File: config.mk
export PLATFORM = asap7
export DESIGN_NAME = perceptron_trainer
export DESIGN_NICKNAME = d
export VERILOG_FILES = /design/src/rtl/perceptron_trainer.sv
export SDC_FILE = /design/constraint.sdc
export NUM_CORES = 1
export LEC_CHECK = 0
export ABC_AREA = 0
export BUFFER_PORTS_ARGS = -buffer_cell BUFx2_ASAP7_75t_R
export CAP_MARGIN = 5
export CORE_UTILIZATION = 35
export CORNER = BC
export CTS_CLUSTER_DIAMETER = 20
export DETAILED_ROUTE_END_ITERATION = 7
export REMOVE_ABC_BUFFERS = 1
export SETUP_SLACK_MARGIN = 40.0
export SLEW_MARGIN = 30
export SYNTH_ARGS = -nofsm -noshare
export SYNTH_HDL_FRONTEND = slang
export SYNTH_SLANG_ARGS = --single-unit
File: constraint.sdc
# times in ps, capacitances in fF
create_clock -name clk -period 490 [get_ports clk]
set_input_delay 24.5 -clock clk [delete_from_list [all_inputs] [get_ports clk]]
set_output_delay 24.5 -clock clk [all_outputs]
set_load 1 [all_outputs]
File: src/rtl/perceptron_trainer.sv
// perceptron_trainer: serialises resolved-branch updates into read-modify-write
// passes over the perceptron weight table's second port. Each trained row gets a
// saturating +/-1 step per weight; confident correct predictions are dropped.
// Optional build macro PERCEPTRON_TRAINER_STATS_EN adds train_cnt/skip_cnt outputs.
module perceptron_trainer #(
  parameter int W_BITS     = 8,
  parameter int HIST_LEN   = 12,
  parameter int IDX_BITS   = 4,
  parameter int Y_BITS     = 12,
  parameter int THETA      = 37,
  parameter int FIFO_DEPTH = 2
) (
  input  logic                             clk,
  input  logic                             rst_n,
  input  logic                             upd_valid,
  output logic                             upd_ready,
  input  logic [IDX_BITS-1:0]              upd_index,
  input  logic [HIST_LEN-1:0]              upd_hist,
  input  logic                             upd_taken,
  input  logic                             upd_pred,
  input  logic [Y_BITS-1:0]                upd_y,
  output logic [IDX_BITS-1:0]              pt_index,
  input  logic [HIST_LEN:0][W_BITS-1:0]    pt_rdata,
  output logic [HIST_LEN:0][W_BITS-1:0]    pt_wdata,
  output logic                             pt_wr_en,
  output logic                             busy
`ifdef PERCEPTRON_TRAINER_STATS_EN
  ,
  output logic [15:0]                      train_cnt,
  output logic [15:0]                      skip_cnt
`endif
);

  localparam int PTR_BITS = $clog2(FIFO_DEPTH);

  localparam logic [1:0] IDLE  = 2'd0;
  localparam logic [1:0] READ  = 2'd1;
  localparam logic [1:0] CALC  = 2'd2;
  localparam logic [1:0] WRITE = 2'd3;

  localparam logic [W_BITS-1:0] W_MAX = {1'b0, {(W_BITS-1){1'b1}}};
  localparam logic [W_BITS-1:0] W_MIN = {1'b1, {(W_BITS-1){1'b0}}};
  localparam logic [Y_BITS:0]   THETA_EXT = (Y_BITS+1)'(THETA);

  // Request buffer storage and pointers (extra MSB distinguishes full from empty)
  logic [IDX_BITS-1:0] fifo_index [FIFO_DEPTH];
  logic [HIST_LEN-1:0] fifo_hist  [FIFO_DEPTH];
  logic                fifo_taken [FIFO_DEPTH];
  logic                fifo_pred  [FIFO_DEPTH];
  logic [Y_BITS-1:0]   fifo_y     [FIFO_DEPTH];
  logic [PTR_BITS:0]   wr_ptr_reg;
  logic [PTR_BITS:0]   rd_ptr_reg;

  logic [1:0]                   state_reg;
  logic [HIST_LEN-1:0]          hist_reg;
  logic                         taken_reg;
  logic [HIST_LEN:0][W_BITS-1:0] w_reg;
  logic [HIST_LEN:0][W_BITS-1:0] w_next;
  logic [HIST_LEN:0]            step_up;

  logic empty, full, push, pop, head_train;
  logic [Y_BITS:0] y_ext, y_mag;

  assign empty = (wr_ptr_reg == rd_ptr_reg);
  assign full  = (wr_ptr_reg[PTR_BITS] != rd_ptr_reg[PTR_BITS]) &&
                 (wr_ptr_reg[PTR_BITS-1:0] == rd_ptr_reg[PTR_BITS-1:0]);
  // Gating with rst_n keeps ready low while reset is held.
  assign upd_ready = rst_n && !full;
  assign push      = upd_valid && upd_ready;
  assign pop       = (state_reg == IDLE) && !empty;
  assign busy      = (state_reg != IDLE) || !empty;
  assign pt_wr_en  = (state_reg == WRITE);

  // Magnitude in Y_BITS+1 bits so the most negative y is not mistaken for small.
  assign y_ext = {fifo_y[rd_ptr_reg[PTR_BITS-1:0]][Y_BITS-1], fifo_y[rd_ptr_reg[PTR_BITS-1:0]]};
  assign y_mag = y_ext[Y_BITS] ? (~y_ext + (Y_BITS+1)'(1)) : y_ext;
  assign head_train = (fifo_taken[rd_ptr_reg[PTR_BITS-1:0]] != fifo_pred[rd_ptr_reg[PTR_BITS-1:0]]) ||
                      (y_mag <= THETA_EXT);

  // Per-weight direction and saturating step; weight 0 (bias) always follows taken.
  for (genvar gi = 0; gi <= HIST_LEN; gi++) begin : g_weight
    if (gi == 0) begin : g_bias
      assign step_up[gi] = taken_reg;
    end else begin : g_hist
      assign step_up[gi] = ~(hist_reg[gi-1] ^ taken_reg);
    end
    assign w_next[gi] = step_up[gi]
                      ? ((w_reg[gi] == W_MAX) ? w_reg[gi] : w_reg[gi] + W_BITS'(1))
                      : ((w_reg[gi] == W_MIN) ? w_reg[gi] : w_reg[gi] - W_BITS'(1));
  end

  // Buffer payload write; no reset needed since push is blocked during reset.
  always_ff @(posedge clk) begin
    if (push) begin
      fifo_index[wr_ptr_reg[PTR_BITS-1:0]] <= upd_index;
      fifo_hist[wr_ptr_reg[PTR_BITS-1:0]]  <= upd_hist;
      fifo_taken[wr_ptr_reg[PTR_BITS-1:0]] <= upd_taken;
      fifo_pred[wr_ptr_reg[PTR_BITS-1:0]]  <= upd_pred;
      fifo_y[wr_ptr_reg[PTR_BITS-1:0]]     <= upd_y;
    end
  end

  // Buffer pointer advance on push and pop.
  always_ff @(posedge clk or negedge rst_n) begin
    if (!rst_n) begin
      wr_ptr_reg <= '0;
      rd_ptr_reg <= '0;
    end else begin
      if (push) wr_ptr_reg <= wr_ptr_reg + (PTR_BITS+1)'(1);
      if (pop)  rd_ptr_reg <= rd_ptr_reg + (PTR_BITS+1)'(1);
    end
  end

  // Sequencer: pop/decide, read row, compute saturated row, write row.
  always_ff @(posedge clk or negedge rst_n) begin
    if (!rst_n) begin
      state_reg <= IDLE;
      pt_index  <= '0;
      hist_reg  <= '0;
      taken_reg <= 1'b0;
      w_reg     <= '0;
      pt_wdata  <= '0;
    end else begin
      case (state_reg)
        IDLE: begin
          if (pop && head_train) begin
            pt_index  <= fifo_index[rd_ptr_reg[PTR_BITS-1:0]];
            hist_reg  <= fifo_hist[rd_ptr_reg[PTR_BITS-1:0]];
            taken_reg <= fifo_taken[rd_ptr_reg[PTR_BITS-1:0]];
            state_reg <= READ;
          end
        end
        READ: begin
          w_reg     <= pt_rdata;
          state_reg <= CALC;
        end
        CALC: begin
          pt_wdata  <= w_next;
          state_reg <= WRITE;
        end
        default: state_reg <= IDLE;
      endcase
    end
  end

`ifdef PERCEPTRON_TRAINER_STATS_EN
  // Saturating counters of trained and discarded pops.
  always_ff @(posedge clk or negedge rst_n) begin
    if (!rst_n) begin
      train_cnt <= '0;
      skip_cnt  <= '0;
    end else if (pop) begin
      if (head_train && train_cnt != 16'hFFFF) train_cnt <= train_cnt + 16'd1;
      if (!head_train && skip_cnt != 16'hFFFF) skip_cnt <= skip_cnt + 16'd1;
    end
  end
`endif

endmodule

==> key figures, run 1 <==
Power and ir drop
  – Leak: 165.9 nW
  – Switching Fraction: 40.22%
  – Total power: 6.836 mW
  – Pint: 4.086 mW
  – Part of the power in registers: 32.1%
  – Cell Pwr Density: 21550 nW/um^2
  – Max rail drop VDD: 5542 uV
  – Clk network pwr share: 10.5%
  – Psw: 2.750 mW
  – Logic pwr share: 57.3%

Setup path
  – Worst Path Class, Setup: register to register
  – Crit path cell chain: INVx1 > AND2x2 > BUFx6f > OA21x2 > OA211x2 > AOI22x1
  – CP delay by family, top: buffers and inverters
  – Crit path DAT: 412 ps
  – Slowest stage cell, crit path: DFFASRHQNx1
  – Worst Path Required: 540 ps
  – CP Max Fanout: 39
  – WP buf/inv: 2
  – Crit path largest cell delay: 77 ps
  – CP endpoint kind: register
  – Worst Setup Start Kind: register

Outcome
  – Status: finished, final reports clean

Final layout
  – Share of layout cells above drive strength 1: 38.41%
  – Layout Nets: 2783
  – P&R area growth vs syn: 26.74%
  – Fin util: 44.94%
  – Most common cell after layout, fill and taps aside: BUFx2
  – Diodes inserted: 0
  – Final Non-Filler Cells: 2904
  – Most frequent cells in the layout: BUFx2, DFFASRHQNx1, TIEHIx1

Placement
  – IO buf count: 247
  – Dpl cells: 2431
  – Gpl congestion: 0.5669
  – Hpwl dp: 4.151 mm

Job
  – Max cap viols: 0

Logic synthesis
  – Cell variety after synth: 35
  – Total of warnings raised by yosys: 1
  – Post-Synthesis Mean Instance Area: 0.1363 um^2
  – Register area share after synthesis: 41.98%
  – Register bit total from synthesis: 291
  – Mapped Area: 250.3 um^2
  – Syn Inst Count: 1836

STA
  – Highest clock rate: 2.762 GHz
  – Worst Tran Pin Value: 211.6 ps
  – Max_slew headroom: 33.89%
  – Final setup violation count: 0
  – RSZ-0062 raised after global routing: no
  – Crit share post-route: 73.89%
  – Final critical-path required period: 362.0 ps
  – Max-slew violations: 0
  – Final Hold Viols: 0
  – Worst Skew: 9.251 ps

Route
  – Total routed wirelength: 6.089 mm
  – ANT nets after route: 0
  – Routed len/inst: 2.097 um
  – Total number of vias: 20135
  – Via-to-Cell Ratio: 6.934
  – M2 Routed Length: 2.395 mm
  – DR WL M4: 450 um
  – DRC: 0
  – Drt pass-1 iters: 4
  – Wire length on M3: 3.022 mm
  – DR iter-0 viols: 478

Global routing
  – Total grt overflow: 0
  – Vias in the first global route: 18774
  – First-pass GRT wire length: 9.510 mm
  – Largest net degree at the start of global routing: 127
  – Overall Global Routing Usage: 8.657%

Clock network
  – Num CTS Buffers: 18
  – Resized cells post-CTS: 0
  – Worst-path clk slew: 16 ps
  – Clk sinks: 291
  – CTS max path bufs: 3
  – Htree depth: 1
  – CTS tree: done
  – Cts hold-fix bufs: 434
  – CTS Root Cell: BUFx8
  – Clock latency on the worst-skew pair: 72 ps
  – Post-CTS setup buffers: 0

Die
  – Core Area: 705.8 um^2
  – Ports: 248
  – Die width: 28.74 um
  – Die H: 28.74 um
  – DIE AREA: 826.0 um^2
  – Num rows: 98
  – Initial Util: 35.46%

Min path
  – Hold Path Class: input pin to register
## Yosys cell counts (all sizes together)
library cell  count  area share, %
TIEHI             1          0.017
OA21             90            3.7
AND5             13           0.61
AOI22            10           0.58
AO31              2           0.19
OR4              35            1.4
OR3              72            2.5
AOI21            58            2.7
DFFHQN           60            7.0
NAND3             5           0.32
AND2             40            1.4
OAI21            24            1.1
AND4             54            2.2
NAND2            91            3.2
OAI22            26            1.5
OA22              8           0.47
AO21            221            7.7
XOR2             42            2.7
INV             208            3.6
AOI211            2           0.14
NOR2            110            3.8
XNOR2            48            3.1
AND3            101            3.5
OA211            36            1.7
AO22              4           0.21
BUF             146            4.5
AO32             24            1.1
NOR3             20            1.3
AO221            29            1.7
OR5              13           0.61
OR2              12           0.42
DFFASRHQN       231             35
## power by group through the flow
stage                     logic [mW]  registers [mW]  clock network [mW]
after global routing            4.11            2.24               0.756
final                           3.92            2.20               0.721
after global placement          3.62            2.21                   0
after CTS                       3.89            2.20               0.731
after floorplan                 3.15            2.18                   0
after detailed placement        3.65            2.22                   0
## routing by layer
metal,track usage (%),vias up,part of all wire [%]
M7,0,-,0
M6,0,0,0
M5,2.041,0,3.6
M4,1.407,200,7.4
M3,18.24,996,50
M2,20.42,11205,39
M1,-,7734,-
## final cells by class
| type | count | area (um^2) |
|---|---|---|
| well taps | 246 | 7.173 |
| flip-flops and latches | 291 | 105.1 |
| fillers | 3672 | 388.7 |
| clock inverters | 9 | 0.7290 |
| inverters | 208 | 9.113 |
| multi-input cells | 1190 | 125.0 |
| repair buffers | 706 | 53.55 |
| tie cells | 231 | 10.10 |
| clock buffers | 23 | 6.415 |
## worst min-delay path, cell delays in order
cell	delay, ps
BUFx2	10
BUFx2	12
BUFx2	12
BUFx2	13
AO21x1	15
## final timing paths
| kind | slack (ps) | from | depth (start not counted) | to |
|---|---|---|---|---|
| min in group asynchronous | 11 | rst_n | 3 | w_reg[66]$_DFFE_PN0P_ |
| worst max-delay path | 128 | state_reg[1]$_DFFE_PN0P_ | 6 | pt_wdata[98]$_DFFE_PN0P_ |
| worst min-delay path | 4 | upd_y[0] | 5 | fifo_y[0][0]$_DFFE_PP_ |
| worst max register to register | 128 | state_reg[1]$_DFFE_PN0P_ | 6 | pt_wdata[98]$_DFFE_PN0P_ |
| worst min register to register | 38 | pt_wdata[39]$_DFFE_PN0P_ | 1 | pt_wdata[39]$_DFFE_PN0P_ |
| max in group asynchronous | 429 | rst_n | 3 | w_reg[87]$_DFFE_PN0P_ |
## logic make-up after synthesis
group / after synthesis / share of synthesized area (%)
xor+xnor: 90 / 5.768
other cells: 1 / 0.01748
compound gates: 534 / 22.80
flops: 291 / 41.98
buf+inv: 354 / 8.098
simple gates: 566 / 21.33
## stage by stage
step / setup TNS, ps / area, um^2 / hold slack, ps / setup WS, ps
2_1_floorplan: -3243 / 249.2 / 7.597 / -68.50
4_1_cts: 0 / 315.4 / 0.002970 / 146.5
3_3_place_gp: 0 / 276.3 / 38.48 / 133.8
3_5_place_dp: 0 / 276.6 / 38.73 / 152.4
6_report: 0 / 317.2 / 4.181 / 128.0
5_1_grt: 0 / 317.2 / 0.2628 / 113.2
Note: power is estimated with default switching activity, not from simulation.
==> run 2, diff against run 1 <==
==> constraint.sdc (replaced) <==
# times in ps, capacitances in fF
create_clock -name clk -period 380 [get_ports clk]
set_input_delay 19 -clock clk [delete_from_list [all_inputs] [get_ports clk]]
set_output_delay 19 -clock clk [all_outputs]
set_load 1 [all_outputs]
==> run 2 against run 1 <==
  * Clock skew down 2.8 ps
  * Combinational power increased by 30%
  * Via count increased by 2.2%
  * Largest cell class unchanged
  * Sequential power rose by 28%
  * Sequential share of layout area decreased by 0.55 points
  * Fmax grew 19%
  * Cell count is 2.8% higher
  * Total power increased by 30%
  * Global-route usage increased by 0.29 points
  * Worst hold slack got worse by 1.2 ps
==> key figures, run 2 (synthesized netlist as in run 1, its figures left out) <==
Setup path
  – CP endpoint kind: register
  – Worst Setup Start Kind: register
  – Worst Path Required: 431 ps
  – CP Max Fanout: 25
  – Reg-to-reg setup timing slack: 77 ps
  – Worst Path Class, Setup: register to register
  – Crit path DAT: 354 ps

STA
  – Crit share post-route: 79.81%
  – Hold slack final: 2.991 ps
  – Final Hold Viols: 0
  – Worst Skew: 6.450 ps
  – Final setup violation count: 0
  – Worst Tran Pin Value: 169.1 ps
  – Final critical-path required period: 303.3 ps
  – Highest clock rate: 3.297 GHz
  – RSZ-0062 raised after global routing: no
  – Max-slew violations: 0
  – Max_slew headroom: 47.16%

Die
  – DIE AREA: 826.0 um^2
  – Num rows: 98
  – Die H: 28.74 um
  – Core Area: 705.8 um^2
  – Die width: 28.74 um
  – Initial Util: 35.46%
  – Ports: 248

Min path
  – Hold Path Class: input pin to register

Route
  – DRC: 0
  – Via-to-Cell Ratio: 6.895
  – Drt pass-1 iters: 4
  – Total number of vias: 20583
  – Routed len/inst: 2.110 um
  – ANT nets after route: 0
  – Total routed wirelength: 6.297 mm
  – DR iter-0 viols: 481

Placement
  – Dpl cells: 2447
  – Gpl congestion: 0.5650
  – IO buf count: 247
  – Hpwl dp: 4.314 mm

Job
  – Max cap viols: 0

Global routing
  – First-pass GRT wire length: 9.798 mm
  – Overall Global Routing Usage: 8.952%
  – Vias in the first global route: 19203
  – Total grt overflow: 0
  – Largest net degree at the start of global routing: 116

Clock network
  – CTS Root Cell: BUFx8
  – Clk sinks: 291
  – Htree depth: 1
  – Num CTS Buffers: 18
  – Worst-path clk slew: 13 ps
  – CTS max path bufs: 3
  – Resized cells post-CTS: 0
  – Clock latency on the worst-skew pair: 68 ps
  – CTS tree: done

Final layout
  – Diodes inserted: 0
  – Register Area: 105.1 um^2
  – Multi-input gate area: 125.0 um^2
  – Final Non-Filler Cells: 2985
  – Most common cell after layout, fill and taps aside: BUFx2
  – P&R area growth vs syn: 28.86%
  – Layout Nets: 2864
  – Share of layout cells above drive strength 1: 40.23%
  – Fill cells: 3630
  – Most frequent cells in the layout: BUFx2, DFFASRHQNx1, TIEHIx1

Power and ir drop
  – Leak: 168.6 nW
  – Cell Pwr Density: 27530 nW/um^2
  – Max rail drop VDD: 8045 uV

Outcome
  – Status: finished, final reports clean
run 2: changes by cell type in the layout (fill, tap and decap cells not counted), moves of 2 or more:
cell     before  now
BUFx2       681  753
INVx3         5    1
BUFx12        2    4
BUFx10        3    0
BUFx3        10   24
BUFx16f      20   16
BUFx6f        7   10
run 2: layout make-up:
class | instances | area share, %
Timing Repair Buffer | 787 | 18.14
Clock buffer | 29 | 2.261
Inverter | 208 | 2.826
Sequential cell | 291 | 32.58
Multi-Input combinational cell | 1190 | 38.77
Tie cell | 231 | 3.133
Clock inverter | 3 | 0.06782
Tap cell | 246 | 2.224
run 2: through the flow:
| stage | setup slack, ps | instance area, um^2 | utilization, % | setup TNS (ps) | power [mW] |
|---|---|---|---|---|---|
| 2_1_floorplan | -178.5 | 249.2 | - | -23533 | 6.863 |
| 3_3_place_gp | 89.22 | 278.1 | 39.40 | 0 | 7.560 |
| 3_5_place_dp | 86.49 | 278.1 | 39.40 | 0 | 7.604 |
| 4_1_cts | 77.76 | 321.8 | 45.60 | 0 | 8.892 |
| 5_1_grt | 68.43 | 322.5 | 45.69 | 0 | 9.207 |
| 6_report | 76.70 | 322.5 | 45.69 | 0 | 8.879 |
run 2: final timing paths:
kind / endpoint / startpoint / cells after the start
setup / recovery: hist_reg[4]$_DFFE_PN0P_ / rd_ptr_reg[0]$_DFFE_PN0P_ / 6
hold / removal: w_reg[99]$_DFFE_PN0P_ / pt_rdata[99] / 5
setup reg to reg: hist_reg[4]$_DFFE_PN0P_ / rd_ptr_reg[0]$_DFFE_PN0P_ / 6
hold reg to reg: pt_wdata[50]$_DFFE_PN0P_ / pt_wdata[50]$_DFFE_PN0P_ / 1
max in group asynchronous: pt_wdata[1]$_DFFE_PN0P_ / rst_n / 4
min in group asynchronous: pt_wdata[102]$_DFFE_PN0P_ / rst_n / 4
run 2: timing repair:
item | in CTS | in global routing
hold buffers | 497 | 9
endpoints found under the hold margin | 190 | 9
setup buffers | 0 | 0
run 2: layer usage:
metal / vias up / track usage, % / routed length (um)
M4: 177 / 1.389 / 469
M5: 0 / 1.964 / 230
M7: - / 0 / 0
M6: 0 / 0 / 0
M3: 1073 / 18.95 / 3167
M1: 7896 / - / -
M2: 11437 / 21.22 / 2429
run 2: report_power, final:
group          switching, mW  total, mW  internal (mW)
logic                   2.43       5.09           2.66
registers              0.715       2.82           2.11
clock network          0.426      0.962          0.537
total                   3.57       8.88           5.31
run 2: worst max-delay path, cell delays in order, from the launching register on:
cell and delay, ps:
DFFASRHQNx1 79, INVx1 35, OR4x1 31, AO32x1 49
BUFx3 44, AND4x1 25, NOR3x1 10
